`config.mk`:
```
export PLATFORM = asap7
export DESIGN_NAME = ps2_number_input
export DESIGN_NICKNAME = d
export VERILOG_FILES = /design/src/rtl/ps2_pkg.sv /design/src/rtl/ps2_frame_rx.sv /design/src/rtl/ps2_number_input.sv
export SDC_FILE = /design/constraint.sdc
export NUM_CORES = 1
export LEC_CHECK = 0
export BUFFER_PORTS_ARGS = -buffer_cell BUFx2_ASAP7_75t_R
export CORE_MARGIN = 1
export CORE_UTILIZATION = 35
export CORNER = WC
export DETAILED_ROUTE_END_ITERATION = 12
export GPL_TIMING_DRIVEN = 0
export MAX_ROUTING_LAYER = M5
export PLACE_DENSITY = 0.61
export SLEW_MARGIN = 20
export SYNTH_ARGS = -nofsm -noshare
export SYNTH_HDL_FRONTEND = slang
export SYNTH_SLANG_ARGS = --single-unit
```
`constraint.sdc`:
```
# times in ps, capacitances in fF
create_clock -name clk -period 1470 [get_ports clk]
set_clock_uncertainty 20 [all_clocks]
set_input_delay 220.5 -clock clk [delete_from_list [all_inputs] [get_ports clk]]
set_output_delay 220.5 -clock clk [all_outputs]
set_load 10 [all_outputs]
```
`src/rtl/ps2_pkg.sv`:
```
// Shared PS/2 scancodes, frame-receiver state encoding and the digit lookup
// used by the keyboard number-entry front end.
package ps2_pkg;

    localparam logic [7:0] SC_BREAK = 8'hF0;
    localparam logic [7:0] SC_EXT   = 8'hE0;
    localparam logic [7:0] SC_ENTER = 8'h5A;
    localparam logic [7:0] SC_BKSP  = 8'h66;
    localparam logic [7:0] SC_D0    = 8'h45;
    localparam logic [7:0] SC_D1    = 8'h16;
    localparam logic [7:0] SC_D2    = 8'h1E;
    localparam logic [7:0] SC_D3    = 8'h26;
    localparam logic [7:0] SC_D4    = 8'h25;
    localparam logic [7:0] SC_D5    = 8'h2E;
    localparam logic [7:0] SC_D6    = 8'h36;
    localparam logic [7:0] SC_D7    = 8'h3D;
    localparam logic [7:0] SC_D8    = 8'h3E;
    localparam logic [7:0] SC_D9    = 8'h46;

    typedef enum logic [1:0] {
        IDLE   = 2'd0,
        DATA   = 2'd1,
        PARITY = 2'd2,
        STOP   = 2'd3
    } rx_state_t;

    typedef struct packed {
        logic       hit;
        logic [3:0] val;
    } digit_t;

    // Map a make-code to its decimal digit; hit=0 for non-digit codes.
    function automatic digit_t sc_to_digit(input logic [7:0] sc);
        digit_t d;
        d.hit = 1'b1;
        d.val = 4'd0;
        case (sc)
            SC_D0:   d.val = 4'd0;
            SC_D1:   d.val = 4'd1;
            SC_D2:   d.val = 4'd2;
            SC_D3:   d.val = 4'd3;
            SC_D4:   d.val = 4'd4;
            SC_D5:   d.val = 4'd5;
            SC_D6:   d.val = 4'd6;
            SC_D7:   d.val = 4'd7;
            SC_D8:   d.val = 4'd8;
            SC_D9:   d.val = 4'd9;
            default: d.hit = 1'b0;
        endcase
        return d;
    endfunction

endpackage

```
`src/rtl/ps2_frame_rx.sv`:
```
// PS/2 device-to-host frame receiver: synchronises the kbd lines, samples on
// falling kbd_clk, checks start/odd-parity/stop and aborts stalled frames.
module ps2_frame_rx
    import ps2_pkg::*;
#(
    parameter int unsigned TIMEOUT_CYC = 5000
) (
    input  logic       clk,
    input  logic       rst_n,
    input  logic       i_kbd_clk,
    input  logic       i_kbd_data,
    output logic [7:0] o_byte,
    output logic       o_byte_stb,
    output logic       o_err_stb
);

    localparam int unsigned TW = $clog2(TIMEOUT_CYC + 1);

    rx_state_t     r_state;
    rx_state_t     w_state_nxt;
    logic          r_clk_s1, r_clk_s2, r_clk_s3;
    logic          r_dat_s1, r_dat_s2;
    logic [2:0]    r_bit_cnt;
    logic [7:0]    r_shift;
    logic          r_par_ok;
    logic [TW-1:0] r_tmo_cnt;
    logic          w_fall;
    logic          w_timeout;
    logic          w_byte_ok;
    logic          w_err;

    assign w_fall    = r_clk_s3 & ~r_clk_s2;
    assign w_timeout = (r_state != IDLE) && !w_fall && (r_tmo_cnt == TW'(TIMEOUT_CYC - 1));

    // Two-flop synchronisers plus one extra kbd_clk stage for edge detection.
    always_ff @(posedge clk or negedge rst_n) begin
        if (!rst_n) begin
            r_clk_s1 <= 1'b1;
            r_clk_s2 <= 1'b1;
            r_clk_s3 <= 1'b1;
            r_dat_s1 <= 1'b1;
            r_dat_s2 <= 1'b1;
        end else begin
            r_clk_s1 <= i_kbd_clk;
            r_clk_s2 <= r_clk_s1;
            r_clk_s3 <= r_clk_s2;
            r_dat_s1 <= i_kbd_data;
            r_dat_s2 <= r_dat_s1;
        end
    end

    always_ff @(posedge clk or negedge rst_n) begin
        if (!rst_n) r_state <= IDLE;
        else        r_state <= w_state_nxt;
    end

    always_comb begin
        w_state_nxt = r_state;
        w_byte_ok   = 1'b0;
        w_err       = 1'b0;
        if (w_timeout) begin
            w_state_nxt = IDLE;
            w_err       = 1'b1;
        end else if (w_fall) begin
            case (r_state)
                IDLE: begin
                    if (r_dat_s2) w_err       = 1'b1;
                    else          w_state_nxt = DATA;
                end
                DATA:   if (r_bit_cnt == 3'd7) w_state_nxt = PARITY;
                PARITY: w_state_nxt = STOP;
                STOP: begin
                    w_state_nxt = IDLE;
                    if (r_dat_s2 && r_par_ok) w_byte_ok = 1'b1;
                    else                      w_err     = 1'b1;
                end
                default: w_state_nxt = IDLE;
            endcase
        end
    end

    // Shift register, parity capture, inactivity counter and registered strobes.
    always_ff @(posedge clk or negedge rst_n) begin
        if (!rst_n) begin
            r_bit_cnt  <= 3'd0;
            r_shift    <= 8'd0;
            r_par_ok   <= 1'b0;
            r_tmo_cnt  <= '0;
            o_byte     <= 8'd0;
            o_byte_stb <= 1'b0;
            o_err_stb  <= 1'b0;
        end else begin
            if (w_fall) begin
                case (r_state)
                    IDLE:   r_bit_cnt <= 3'd0;
                    DATA: begin
                        r_shift   <= {r_dat_s2, r_shift[7:1]};
                        r_bit_cnt <= r_bit_cnt + 3'd1;
                    end
                    PARITY: r_par_ok <= ^{r_dat_s2, r_shift};
                    default: ;
                endcase
            end
            if (r_state == IDLE || w_fall) r_tmo_cnt <= '0;
            else                           r_tmo_cnt <= r_tmo_cnt + TW'(1);
            if (w_byte_ok) o_byte <= r_shift;
            o_byte_stb <= w_byte_ok;
            o_err_stb  <= w_err;
        end
    end

endmodule

```
`src/rtl/ps2_number_input.sv`:
```
// Keyboard number entry for the CPU IN instruction: decodes digit/Enter/Backspace
// make-codes into a saturating decimal accumulator and queues committed numbers.
module ps2_number_input
    import ps2_pkg::*;
#(
    parameter int unsigned DATA_WIDTH  = 16,
    parameter int unsigned FIFO_DEPTH  = 4,
    parameter int unsigned TIMEOUT_CYC = 5000
) (
    input  logic                          clk,
    input  logic                          rst_n,
    input  logic                          kbd_clk,
    input  logic                          kbd_data,
    input  logic                          in_ready,
    output logic [DATA_WIDTH-1:0]         in_data,
    output logic                          in_valid,
    output logic [$clog2(FIFO_DEPTH):0]   fifo_count,
    output logic                          overflow,
    output logic                          frame_err
);

    localparam int unsigned AW = DATA_WIDTH + 4;
    localparam int unsigned PW = $clog2(FIFO_DEPTH);
    localparam int unsigned CW = PW + 1;

    logic [7:0]            w_byte;
    logic                  w_byte_stb;
    logic                  w_err_stb;
    digit_t                w_dig;
    logic [AW-1:0]         w_prod;
    logic [DATA_WIDTH-1:0] w_acc_inc;
    logic [DATA_WIDTH-1:0] w_acc_nxt;
    logic                  w_brk_nxt, w_ext_nxt;
    logic                  w_push;
    logic [DATA_WIDTH-1:0] r_acc;
    logic                  r_brk, r_ext;

    logic [DATA_WIDTH-1:0] r_mem [FIFO_DEPTH];
    logic [PW-1:0]         r_wr, r_rd, w_rd_nxt;
    logic [CW-1:0]         r_count, w_cnt_nxt, w_remain;
    logic [DATA_WIDTH-1:0] r_head, w_head_nxt;
    logic                  r_valid, r_ovf;
    logic                  w_full, w_pop, w_wr, w_ovf_set;

    ps2_frame_rx #(
        .TIMEOUT_CYC (TIMEOUT_CYC)
    ) u_rx (
        .clk        (clk),
        .rst_n      (rst_n),
        .i_kbd_clk  (kbd_clk),
        .i_kbd_data (kbd_data),
        .o_byte     (w_byte),
        .o_byte_stb (w_byte_stb),
        .o_err_stb  (w_err_stb)
    );

    // Accumulate at widened precision, clamp to all-ones on overflow.
    assign w_dig     = sc_to_digit(w_byte);
    assign w_prod    = AW'(r_acc) * AW'(10) + AW'(w_dig.val);
    assign w_acc_inc = (w_prod > AW'({DATA_WIDTH{1'b1}})) ? {DATA_WIDTH{1'b1}}
                                                          : w_prod[DATA_WIDTH-1:0];

    // A pending break or extended prefix swallows the following byte.
    always_comb begin
        w_acc_nxt = r_acc;
        w_brk_nxt = r_brk;
        w_ext_nxt = r_ext;
        w_push    = 1'b0;
        if (w_byte_stb) begin
            if (r_brk)                    w_brk_nxt = 1'b0;
            else if (r_ext)               w_ext_nxt = 1'b0;
            else if (w_byte == SC_BREAK)  w_brk_nxt = 1'b1;
            else if (w_byte == SC_EXT)    w_ext_nxt = 1'b1;
            else if (w_dig.hit)           w_acc_nxt = w_acc_inc;
            else if (w_byte == SC_ENTER) begin
                w_push    = 1'b1;
                w_acc_nxt = '0;
            end else if (w_byte == SC_BKSP) w_acc_nxt = '0;
        end
    end

    always_ff @(posedge clk or negedge rst_n) begin
        if (!rst_n) begin
            r_acc <= '0;
            r_brk <= 1'b0;
            r_ext <= 1'b0;
        end else begin
            r_acc <= w_acc_nxt;
            r_brk <= w_brk_nxt;
            r_ext <= w_ext_nxt;
        end
    end

    assign w_full    = (r_count == CW'(FIFO_DEPTH));
    assign w_pop     = in_ready & r_valid;
    assign w_wr      = w_push & (~w_full | w_pop);
    assign w_ovf_set = w_push & w_full & ~w_pop;
    assign w_cnt_nxt = r_count + CW'(w_wr) - CW'(w_pop);
    assign w_remain  = r_count - CW'(w_pop);
    assign w_rd_nxt  = r_rd + PW'(w_pop);

    // Head register: bypass the pushed word when it lands in an otherwise empty queue.
    always_comb begin
        w_head_nxt = r_mem[w_rd_nxt];
        if (w_remain == '0) w_head_nxt = w_wr ? r_acc : r_head;
    end

    always_ff @(posedge clk) begin
        if (w_wr) r_mem[r_wr] <= r_acc;
    end

    always_ff @(posedge clk or negedge rst_n) begin
        if (!rst_n) begin
            r_wr    <= '0;
            r_rd    <= '0;
            r_count <= '0;
            r_head  <= '0;
            r_valid <= 1'b0;
            r_ovf   <= 1'b0;
        end else begin
            if (w_wr) r_wr <= r_wr + PW'(1);
            r_rd    <= w_rd_nxt;
            r_count <= w_cnt_nxt;
            r_head  <= w_head_nxt;
            r_valid <= (w_cnt_nxt != '0);
            if (w_ovf_set) r_ovf <= 1'b1;
        end
    end

    assign in_data    = r_head;
    assign in_valid   = r_valid;
    assign fifo_count = r_count;
    assign overflow   = r_ovf;
    assign frame_err  = w_err_stb;

endmodule
```
==> results by group, run 1 <==
Timing
  – Max-slew violation count: 0
  – Max-slew headroom: just under 60%
  – # setup viols final: 0
  – PnR worst setup slack: 560 ps
  – Crit share post-route: about 62%
  – Final min period: around 900 ps
  – RSZ-0062 raised after global routing: false
  – Fmax: roughly 1100 MHz
  – Setup TNS: 0 ps
  – Hold Fails Final Rpt: 0
  – Min Hold Slack: around 47 ps
  – Worst-Margin Slew: roughly 130 ps

Synth
  – Simple-gate area share of the yosys netlist: between 20% and 30%
  – Most common cell in the netlist: NAND2x1
  – Sequential share of the synthesized area: ~39%
  – Syn_area_per_cell: ~0.14 um^2
  – Combinational family with the most area after synthesis: simple AND/OR/NAND/NOR gates
  – Mapped cell area: approximately 130 um^2
  – Largest cells by area after synthesis: DFFASRHQNx1 (25%), DFFHQNx1 (14%), NAND2x1 (8.7%)
  – XOR/XNOR share of the synthesized area: between 8 and 9%
  – Synth cell types: 42
  – Post-synthesis adder-cell area fraction: 1.29%
  – Syn Inst Count: 952
  – Yosys top cell area share: 25.0%
  – Post-synthesis compound-gate area fraction: ~21%
  – Main flop type after synthesis: DFFASRHQNx1
  – Synth warn: 1
  – Post-synthesis async set-or-reset flop share: a little under three fifths
  – Area leader, netlist: DFFASRHQNx1
  – Synth Register Bits: ~150
  – Commonest cells post-synth: NAND2x1 (129), OA21x2 (100), INVx1 (89), DFFASRHQNx1 (85), DFFHQNx1 (64)

Floorplanning
  – Die height: ~21 um
  – Total I/O pin count: 27
  – Core area: between 300 and 400 um^2
  – Rows: 70
  – Die width: about 21 um
  – Initial Utilization: 35.6%
  – Die ar.: 449 um^2

Setup path
  – Max incr delay on CP: between 90 and 100 ps
  – Delay-heaviest family, CP: compound AO/OA/AOI/OAI gates
  – Critical path data arrival time: between 1000 and 1500 ps
  – WP data required: 1563 ps
  – Crit-path cells: BUFx6f -> XNOR2x2 -> OR3x1 -> INVx1 -> FAx1 -> NOR2x1 -> AO22x1 -> AO22x2 -> AO32x1 -> AO32x1 -> OA211x2 -> OR5x1 -> AND5x1 -> OA31x2 -> BUFx6f -> AO221x2
  – Worst path slowest cell: DFFASRHQNx1
  – CP Launch Type: register
  – Crit path max fanout: 10
  – Crit path kind: register to register
  – Critical Path Sink Type: register
  – CP bufs+invs: 3

Status
  – Status: finished, final reports clean

Drt
  – Vias per cell: approximately 7
  – Initial drt markers: between 150 and 200
  – Residual DRC: 0
  – Routed vias: approximately 8,600
  – ANT nets after route: 0
  – Routed wl M4: 123 um
  – Wire length on M3: roughly 1200 um
  – WL per Instance: 1.96 um
  – DRT Pass-1 Iters: 6
  – Length of routed wiring on M2: about 1100 um
  – Routed WL: 2420 um

Place
  – GPL Wtd Cong: 0.587
  – Port Buffers: 26
  – DP Worst Slack: roughly 570 ps
  – Placed Area: roughly 140 um^2
  – Hpwl dp: 1880 um

Clock tree
  – Clk slew on worst S/H paths: 26 ps
  – PostCTS Resize Cnt: 0
  – Clock Latency Late Sink: between 100 and 150 ps
  – # Post-CTS Setup Buffers: 0
  – Clk sinks: approximately 150
  – Root Buffer: BUFx4
  – Maximum buffer depth of the clock tree: 2
  – CTS Buf Count: 17
  – Htree depth: 4
  – CTS tree: built
  – Hold_buf cts: 0

Layout
  – Share of layout cells above drive strength 1: a little under two fifths
  – Layout overhead on the synthesized area: 12.5%
  – # diodes: 0
  – Final instance area: around 150 um^2
  – Final #Nets: 1,091
  – Fillcell total: 1,755

GRT
  – GR Util All Layers: between 8 and 9%
  – Vias in the first global route: 7,879
  – Largest net degree at the start of global routing: 38
  – Grt ovf: 0
  – First-pass GRT wire length: 3900 um

Power
  – Total Power: between 0.0003 and 0.0004 W
  – PwrDens: roughly 2300 nW/um^2
  – Pleak: between 1500 and 2000 nW
  – VDD IR-drop max: 0.000961 V

Min path
  – Hold/Removal Path Class: register to register

Job
  – MaxCap Viol Count: 0
==> state kept, by name, indices dropped and copies added, names as in the netlist, 3 cells and up <==
| signal | count |
|---|---|
| in_data | 16 |
| u_rx.r_shift | 8 |
| r_mem | 64 |
| r_acc | 16 |
| u_rx.r_bit_cnt | 3 |
| fifo_count | 3 |
| u_rx.o_byte | 8 |
| u_rx.r_tmo_cnt | 13 |
==> worst register-to-register path, delay by kind of cell (launching register included) <==
kind | cells | stage delay, ps
AOI/OAI and AO/OA | 7 | 377
and+or+nand+nor | 4 | 187
buffers and inverters | 3 | 102
DFF | 1 | 93
adders and majority gates | 1 | 69
xor gates and xnor gates | 1 | 52
==> cell usage in the layout, fill, tap and decap left out, types with 21 or more instances in the layout <==
master       netlist  final
AND2x2            48     48
AND3x1            33     33
AO21x1            52     52
BUFx2             49     76
DFFASRHQNx1       85     85
DFFHQNx1          64     64
INVx1             89     89
NAND2x1          129    129
NOR2x1            21     21
OA211x2           21     21
OA21x2           100    100
OAI21x1           25     25
OR2x2             32     32
OR3x1             29     29
TIEHIx1            1     85
XNOR2x2           44     44
XOR2x2            22     22
==> per-layer routing <==
layer	track usage, %	share of wire (%)	vias to the layer above
M7	-	0	-
M5	1.36	1.2	0
M6	-	0	0
M1	-	-	3373
M4	1.27	5.1	34
M3	13.6	50	326
M2	16.0	44	4823
==> kinds of logic (layout without fill, tap and decap cells) <==
kind of cell / Yosys count / count (layout)
AO/OA/AOI/OAI: 252 / 252
adder cells (fa/ha/maj): 11 / 11
other: 1 / 85
AND/OR/NAND/NOR: 324 / 324
buffers and inverters: 148 / 208
flip-flops: 149 / 149
XOR/XNOR: 67 / 67
==> cell type report <==
type	count	area [um^2]	area share, %
tie cells	85	3.72	2.56
plain buffers	59	4.68	3.23
repair buffers	28	2.58	1.78
flip-flops and latches	149	50.9	35.1
multi-input cells	654	69.5	47.9
well taps	140	4.08	2.81
clock inverters	7	0.656	0.452
inverters	89	3.89	2.68
clock buffers	25	5.12	3.53
==> through the flow <==
stage          util (%)  instances
2_1_floorplan         -       1036
6_report           40.0       1236
4_1_cts            40.0       1236
5_1_grt            40.0       1236
3_5_place_dp       38.5       1204
3_3_place_gp       38.3       1202
==> final timing paths <==
path	cells after the start	slack, ps	from	end
hold reg to reg	1	47	u_rx.r_dat_s1	u_rx.r_dat_s2
setup reg to reg	16	560	r_acc[3]	r_acc[5]
max in group asynchronous	3	1194	rst_n	in_data[13]
min in group asynchronous	1	79	rst_n	u_rx.r_shift[4]
hold / removal	1	47	u_rx.r_dat_s1	u_rx.r_dat_s2
setup / recovery	16	560	r_acc[3]	r_acc[5]
==> where the power goes <==
| part | total (W) | internal (W) | switching [W] |
|---|---|---|---|
| sequential | 0.000109 | 0.0000979 | 0.0000110 |
| combinational | 0.000121 | 0.0000544 | 0.0000655 |
| clock | 0.0000976 | 0.0000589 | 0.0000387 |
Power figures use the tool's default switching activity.
==> run 2: changes to the inputs <==
--- a/config.mk
+++ b/config.mk
@@ -5,6 +5,7 @@
 export SDC_FILE = /design/constraint.sdc
 export NUM_CORES = 1
 export LEC_CHECK = 0
+export ABC_AREA = 1
 export BUFFER_PORTS_ARGS = -buffer_cell BUFx2_ASAP7_75t_R
 export CORE_MARGIN = 1
 export CORE_UTILIZATION = 35
@@ -12,7 +13,7 @@
 export DETAILED_ROUTE_END_ITERATION = 12
 export GPL_TIMING_DRIVEN = 0
 export MAX_ROUTING_LAYER = M5
-export PLACE_DENSITY = 0.61
+export PLACE_DENSITY = 0.63
 export SLEW_MARGIN = 20
 export SYNTH_ARGS = -nofsm -noshare
 export SYNTH_HDL_FRONTEND = slang
==> constraint.sdc (replaced) <==
# times in ps, capacitances in fF
create_clock -name clk -period 780 [get_ports clk]
set_clock_uncertainty 20 [all_clocks]
set_input_delay 117 -clock clk [delete_from_list [all_inputs] [get_ports clk]]
set_output_delay 117 -clock clk [all_outputs]
set_load 10 [all_outputs]
==> run 2 against run 1 <==
  * Die area grew 1.2%
  * Combinational power grew 120%
  * Area after synthesis grew 1.4%
  * Sequential share of layout area shrank 0.67 points
  * Core utilization is essentially flat
  * Maximum frequency grew 24%
  * Total power grew 96%
  * Via count shrank 2.8%
  * Cell count grew 4.0%
  * Synthesized cell count grew 4.0%
  * Cell area grew 1.9%
  * Sequential power grew 82%
  * Largest power group unchanged
==> results by group, run 2 <==
Synth
  – Commonest cells post-synth: AO21x1 (159), NOR2x1 (141), INVx1 (123), NAND2x1 (87), DFFASRHQNx1 (85)
  – Main flop type after synthesis: DFFASRHQNx1
  – Area leader, netlist: DFFASRHQNx1
  – Sequential share of the synthesized area: 38.9% (-0.53 points)
  – Synth cell types: 44 (+4.8%)
  – Synth Register Bits: 149 (unchanged)
  – Synth warn: 1 (unchanged)
  – Syn Inst Count: 990 (+4.0%)
  – Post-synthesis async set-or-reset flop share: 57.0% (unchanged)
  – Yosys top cell area share: 24.6% (-0.34 points)
  – Syn_area_per_cell: 0.132 um^2 (-2.5%)
  – Mapped cell area: 131 um^2 (+1.4%)
  – Largest cells by area after synthesis: DFFASRHQNx1 (25%), DFFHQNx1 (14%), AO21x1 (11%)
  – Most common cell in the netlist: AO21x1

Drt
  – ANT nets after route: 0 (unchanged)
  – Routed vias: 8,320 (-2.8%)
  – Routed WL: 2350 um (-3.1%)
  – DRT Pass-1 Iters: 4 (-2)
  – Residual DRC: 0 (unchanged)
  – Initial drt markers: 143 (-15%)
  – WL per Instance: 1.83 um (-6.8%)
  – Vias per cell: 6.47 (-6.5%)

Setup path
  – Reg2reg start: r_acc[3]
  – Reg2Reg Depth: 17 (+1)
  – Crit-path cells: BUFx6f -> XOR2x2 -> NAND2x1 -> INVx1 -> FAx1 -> AOI21x1 -> INVx1 -> OAI21x1 -> NAND2x1 -> NAND2x1 -> XNOR2x2 -> AOI211x1 -> NAND2x1 -> OAI21x1 -> BUFx6f -> OAI21x1 -> NAND2x2
  – Crit Reg-Reg Endpoint: r_acc[12]
  – Critical Path Sink Type: register
  – Critical path data arrival time: 805 ps (-198 ps)
  – Worst R2R Setup Slack: 49 ps (-511 ps)
  – Crit path max fanout: 10 (unchanged)
  – Most frequent CP cell: NAND2x1
  – WP data required: 853 ps (-709 ps)
  – Worst path slowest cell: DFFASRHQNx1
  – Max incr delay on CP: 93 ps (about the same)
  – Crit path kind: register to register
  – CP Launch Type: register

Place
  – Port Buffers: 26 (unchanged)
  – DP Worst Slack: 23.8 ps (-544 ps)
  – GPL Wtd Cong: 0.594 (+1.2%)
  – Placed Area: 141 um^2 (+1.3%)
  – Hpwl dp: 1770 um (-5.8%)

Timing
  – Crit share post-route: 93.8% (+32 points)
  – Fmax: 1370 MHz (+24%)
  – PnR worst setup slack: 48.7 ps (-511 ps)
  – # setup viols final: 0 (unchanged)
  – Max-slew violation count: 0 (unchanged)
  – Setup TNS: 0 ps (unchanged)
  – RSZ-0062 raised after global routing: false
  – Max-slew headroom: 55.4% (-3.1 points)
  – Final min period: 731 ps (-179 ps)
  – Worst-Margin Slew: 143 ps (+9.88 ps)
  – Hold Fails Final Rpt: 0 (unchanged)

Layout
  – Register with the most flip-flops: r_mem
  – Final instance area: 148 um^2 (+1.9%)
  – Commonest non-fill, non-tap cell in the layout: AO21x1
  – Layout overhead on the synthesized area: 13.1%
  – # diodes: 0 (unchanged)
  – Share of layout cells above drive strength 1: 21.6% (-16 points)
  – Max FFs per register: 64 (unchanged)
  – Final #Nets: 1,138 (+4.3%)
  – Most frequent cells in the layout: AO21x1 (159), NOR2x1 (141), INVx1 (123)

Clock tree
  – Clk sinks: 149 (unchanged)
  – Clk slew on worst S/H paths: 25 ps (-2 ps)
  – PostCTS Resize Cnt: 0 (unchanged)
  – Htree depth: 4 (unchanged)
  – CTS tree: built
  – Clock Latency Late Sink: 127 ps (about the same)
  – Root Buffer: BUFx4
  – CTS Buf Count: 17 (unchanged)
  – Maximum buffer depth of the clock tree: 2 (unchanged)

Min path
  – Hold/Removal Path Class: input port to asynchronous set/reset pin

Floorplanning
  – Core area: 370 um^2 (+2.0%)
  – Rows: 71 (+1.4%)
  – Die height: 21.3 um (+0.62%)
  – Die width: 21.3 um (+0.62%)
  – Die ar.: 455 um^2 (+1.2%)
  – Initial Utilization: 35.4% (-0.22 points)
  – Total I/O pin count: 27 (unchanged)

GRT
  – GR Util All Layers: 8.42% (-0.22 points)
  – Vias in the first global route: 7,895 (+0.20%)
  – Largest net degree at the start of global routing: 36 (-5.3%)
  – Grt ovf: 0 (unchanged)
  – First-pass GRT wire length: 3830 um (-1.8%)

Job
  – MaxCap Viol Count: 0 (unchanged)

Power
  – PwrDens: 4340 nW/um^2 (+92%)
  – VDD IR-drop max: 0.00171 V (+78%)
  – Pleak: 1700 nW (-8.8%)

Status
  – Status: finished, final reports clean
## run 2: how the worst max path moves through the flow
stage / to / depth (start not counted) / start
final: r_acc[12] / 17 / r_acc[3]
after global routing: r_acc[12] / 17 / r_acc[3]
after CTS: r_acc[12] / 17 / r_acc[3]
after detailed placement: r_acc[12] / 17 / r_acc[3]
after global placement: r_acc[14] / 17 / r_acc[3]
after floorplan: r_acc[10] / 17 / r_acc[3]
## run 2: what timing repair did
action | CTS | global route
endpoints found under the hold margin | 20 | 0
setup buffers | 0 | 3
endpoints found under the setup margin | 0 | 10
hold buffers | 6 | 0
## run 2: cell type report
cell class	count	area, um^2
Inverter	129	5.74
Fill cell	1762	222
Tie cell	85	3.72
Multi-Input combinational cell	671	70.3
Buffer	40	3.73
Clock inverter	10	1.36
Clock buffer	22	4.77
Sequential cell	149	50.9
Tap cell	142	4.14
Timing Repair Buffer	37	3.24
## run 2: logic make-up (layout without fill, tap and decap cells)
family	Yosys count	after routing	share of synthesized area [%]
AOI/OAI and AO/OA	258	258	20.0
DFF	149	149	38.9
other	1	85	0.0335
adders and majority gates	4	4	0.569
and+or+nand+nor	337	337	24.4
xor gates and xnor gates	72	72	8.86
buffers and inverters	169	238	7.25
## run 2: through the flow
stage / cells / power (W) / hold slack (ps) / util (%)
after floorplan: 1074 / 0.000424 / 47.2 / -
after global placement: 1242 / 0.000463 / 48.6 / 38.0
after detailed placement: 1244 / 0.000464 / 51.7 / 38.2
after CTS: 1282 / 0.000645 / 15.0 / 40.0
after global routing: 1285 / 0.000664 / 11.5 / 40.0
final: 1285 / 0.000642 / 17.4 / 40.0
## run 2: power breakdown
part	switching (W)	internal, W	total (W)
logic	0.000145	0.000115	0.000262
clock network	0.0000758	0.000107	0.000183
registers	0.0000134	0.000184	0.000198
total	0.000234	0.000406	0.000642
## run 2: metal layers
metal  GRT usage [%]  part of all wire, %  routed length, um  up-vias
M1                 -                    -                  -     3366
M3              13.5                   50               1180      271
M5             0.835                 0.85                 20        0
M2              15.4                   43               1010     4647
M6                 -                    0                  0        0
M7                 -                    0                  0        -
M4              1.59                  5.7                135       36
## run 2: worst max-delay path, delay by kind of cell (launching register included)
family	cells	cell delay, ps
AO/OA/AOI/OAI	5	159
buffers and inverters	4	141
AND/OR/NAND/NOR	5	119
XOR/XNOR	2	119
flip-flops	1	93
adder cells (fa/ha/maj)	1	42
==> run 3: changes to the inputs <==
--- a/config.mk
+++ b/config.mk
@@ -5,11 +5,11 @@
 export SDC_FILE = /design/constraint.sdc
 export NUM_CORES = 1
 export LEC_CHECK = 0
-export ABC_AREA = 1
 export BUFFER_PORTS_ARGS = -buffer_cell BUFx2_ASAP7_75t_R
 export CORE_MARGIN = 1
 export CORE_UTILIZATION = 35
 export CORNER = WC
+export CTS_BUF_LIST = BUFx4_ASAP7_75t_R BUFx8_ASAP7_75t_R
 export DETAILED_ROUTE_END_ITERATION = 12
 export GPL_TIMING_DRIVEN = 0
 export MAX_ROUTING_LAYER = M5
==> run 3 against run 2 <==
  * Via count is 2.6% higher
  * Cell area is 1.6% lower
  * Total power down 11%
  * Critical endpoint is now r_acc[4]
  * Register-to-register slack got worse by 94 ps
  * The run now ends with negative setup slack unresolved
  * Count of clock-buffer cells in the layout fell by 1
  * Global-route usage is essentially flat
  * Non-clock buffer count rose by 25
  * Flip-flop and latch count unchanged
  * Sequential power increased by 4%
==> results by group, run 3 (synthesized netlist as in run 1, its figures left out) <==
Timing
  – Min Hold Slack: 30.0 ps (+12.6 ps)
  – Setup TNS: -652 ps (-652 ps)
  – Worst-Margin Slew: 130 ps (-12.4 ps)
  – Hold Fails Final Rpt: 0 (unchanged)
  – # setup viols final: 16 (+16)
  – RSZ-0062 raised after global routing: true
  – PnR worst setup slack: -45.4 ps (-94.1 ps)
  – Max-slew violation count: 0 (unchanged)
  – Max-slew headroom: 59.3% (+3.9 points)
  – Crit share post-route: 106% (+12 points)
  – Final min period: 825 ps (+94.1 ps)
  – Fmax: 1210 MHz (-11%)

Setup path
  – Worst path slowest cell: DFFASRHQNx1
  – Max incr delay on CP: 106 ps (+13 ps)
  – Crit path max fanout: 4 (-6)
  – CP Launch Type: register
  – Critical path data arrival time: 886 ps (+82 ps)
  – Crit-path cells: XNOR2x2 -> OR3x1 -> INVx2 -> FAx1 -> NOR2x1 -> AO22x1 -> AO22x2 -> AO32x1 -> AO32x1 -> OA211x2 -> BUFx6f -> OAI21x1 -> AND5x2 -> OA31x2 -> BUFx6f -> AO221x1
  – WP data required: 841 ps (-12 ps)
  – Crit path kind: register to register
  – Critical Path Sink Type: register

Place
  – GPL Wtd Cong: 0.587 (-1.2%)
  – Port Buffers: 26 (unchanged)
  – Hpwl dp: 1850 um (+4.7%)
  – DP Worst Slack: -117 ps (-140 ps)
  – Placed Area: 139 um^2 (-1.3%)

Clock tree
  – CTS Buf Count: 17 (unchanged)
  – Clock Latency Late Sink: 117 ps (-10 ps)
  – Maximum buffer depth of the clock tree: 2 (unchanged)
  – CTS tree: built
  – Htree depth: 4 (unchanged)
  – Clk sinks: 149 (unchanged)
  – Clk slew on worst S/H paths: 28 ps (+3 ps)
  – Root Buffer: BUFx4

Drt
  – Routed vias: 8,540 (+2.6%)
  – Initial drt markers: 121 (-15%)
  – Residual DRC: 0 (unchanged)
  – Routed WL: 2400 um (+2.3%)
  – ANT nets after route: 0 (unchanged)
  – WL per Instance: 1.92 um (+5.1%)
  – Vias per cell: 6.83 (+5.4%)
  – DRT Pass-1 Iters: 3 (-1)

GRT
  – GR Util All Layers: 8.46% (+0.044 points)
  – Largest net degree at the start of global routing: 35 (-2.8%)
  – First-pass GRT wire length: 3840 um (+0.26%)
  – Vias in the first global route: 7,812 (-1.1%)
  – Grt ovf: 0 (unchanged)

Job
  – MaxCap Viol Count: 0 (unchanged)

Power
  – VDD IR-drop max: 0.00146 V (-15%)
  – Total Power: 0.000574 W (-11%)
  – Pleak: 1870 nW (+9.8%)
  – PwrDens: 3940 nW/um^2 (-9.3%)

Floorplanning
  – Die width: 21.2 um (-0.61%)
  – Core area: 362 um^2 (-2.0%)
  – Die height: 21.2 um (-0.61%)
  – Die ar.: 449 um^2 (-1.2%)
  – Initial Utilization: 35.6% (+0.22 points)
  – Total I/O pin count: 27 (unchanged)
  – Rows: 70 (-1.4%)

Layout
  – Share of layout cells above drive strength 1: 38.9% (+17 points)
  – Commonest non-fill, non-tap cell in the layout: NAND2x1
  – Final #Nets: 1,106 (-2.8%)
  – Layout overhead on the synthesized area: 12.9%
  – Register with the most flip-flops: r_mem
  – Max FFs per register: 64 (unchanged)
  – Most frequent cells in the layout: NAND2x1 (129), OA21x2 (100), INVx1 (88)
  – # diodes: 0 (unchanged)
  – Final instance area: 146 um^2 (-1.6%)
  – Fillcell total: 1,737 (-1.4%)

Status
  – Status: finished, violations left
  – Failing checks: negative setup slack

Min path
  – Hold/Removal Path Class: input port to register
-- run 3: changes by cell type in the layout (fill, tap and decap cells not counted), sizes merged, moves of 21 or more --
cell | before | now
NOR2 | 145 | 21
AO21 | 159 | 52
OA21 | 11 | 100
XOR2 | 65 | 22
INV | 137 | 99
XNOR2 | 7 | 45
NAND2 | 100 | 129
OR2 | 4 | 32
BUF | 99 | 123
AND2 | 27 | 48
OR3 | 8 | 29
-- run 3: metrics by stage --
stage | std cells | utilization [%]
floorplan | 1036 | -
global placement | 1202 | 38.3
detailed placement | 1204 | 38.5
CTS | 1249 | 40.2
global route | 1251 | 40.2
finish | 1251 | 40.2
-- run 3: worst max-delay path: cells and delay by family (launching register included) --
family	cells	cell delay (ps)
AOI/OAI and AO/OA	8	355
and+or+nand+nor	3	128
DFF	1	106
adders and majority gates	1	46
buffers and inverters	3	80
xor gates and xnor gates	1	53
-- run 3: worst paths after layout --
path / from / end / slack [ps] / cells past startpoint
setup / recovery: r_acc[1] / r_acc[4] / -45 / 16
hold / removal: kbd_data / u_rx.r_dat_s1 / 30 / 3
setup reg to reg: r_acc[1] / r_acc[4] / -45 / 16
hold reg to reg: u_rx.r_dat_s1 / u_rx.r_dat_s2 / 48 / 1
max in group asynchronous: rst_n / u_rx.r_clk_s2 / 597 / 4
min in group asynchronous: rst_n / u_rx.r_bit_cnt[0] / 31 / 3
-- run 3: layer usage --
metal / GRT usage (%) / wire length, um
M4: 1.40 / 129
M7: - / 0
M2: 15.2 / 1020
M6: - / 0
M3: 13.6 / 1220
M5: 1.32 / 28
-- run 3: power breakdown --
part           internal, W  total, W  switching [W]
registers         0.000184  0.000205      0.0000207
clock network    0.0000732  0.000141      0.0000682
logic             0.000103  0.000227       0.000123
-- run 3: repair_timing --
action / in CTS / in global routing
cloned: 1 / 0
setup endpoints to repair: 16 / 16
gates resized for setup: 10 / 1
endpoints found under the hold margin: 25 / 1
hold buffers: 5 / 1
setup buffers: 8 / 3
pin swaps: 16 / 8
-- run 3: layout make-up --
type	count	area [um^2]	area share (%)
multi-input cells	654	69.8	47.9
flip-flops and latches	149	50.9	35.0
plain buffers	56	4.37	3.00
repair buffers	46	4.16	2.85
well taps	140	4.08	2.80
inverters	89	3.91	2.68
tie cells	85	3.72	2.55
clock buffers	21	3.53	2.42
clock inverters	11	1.12	0.771
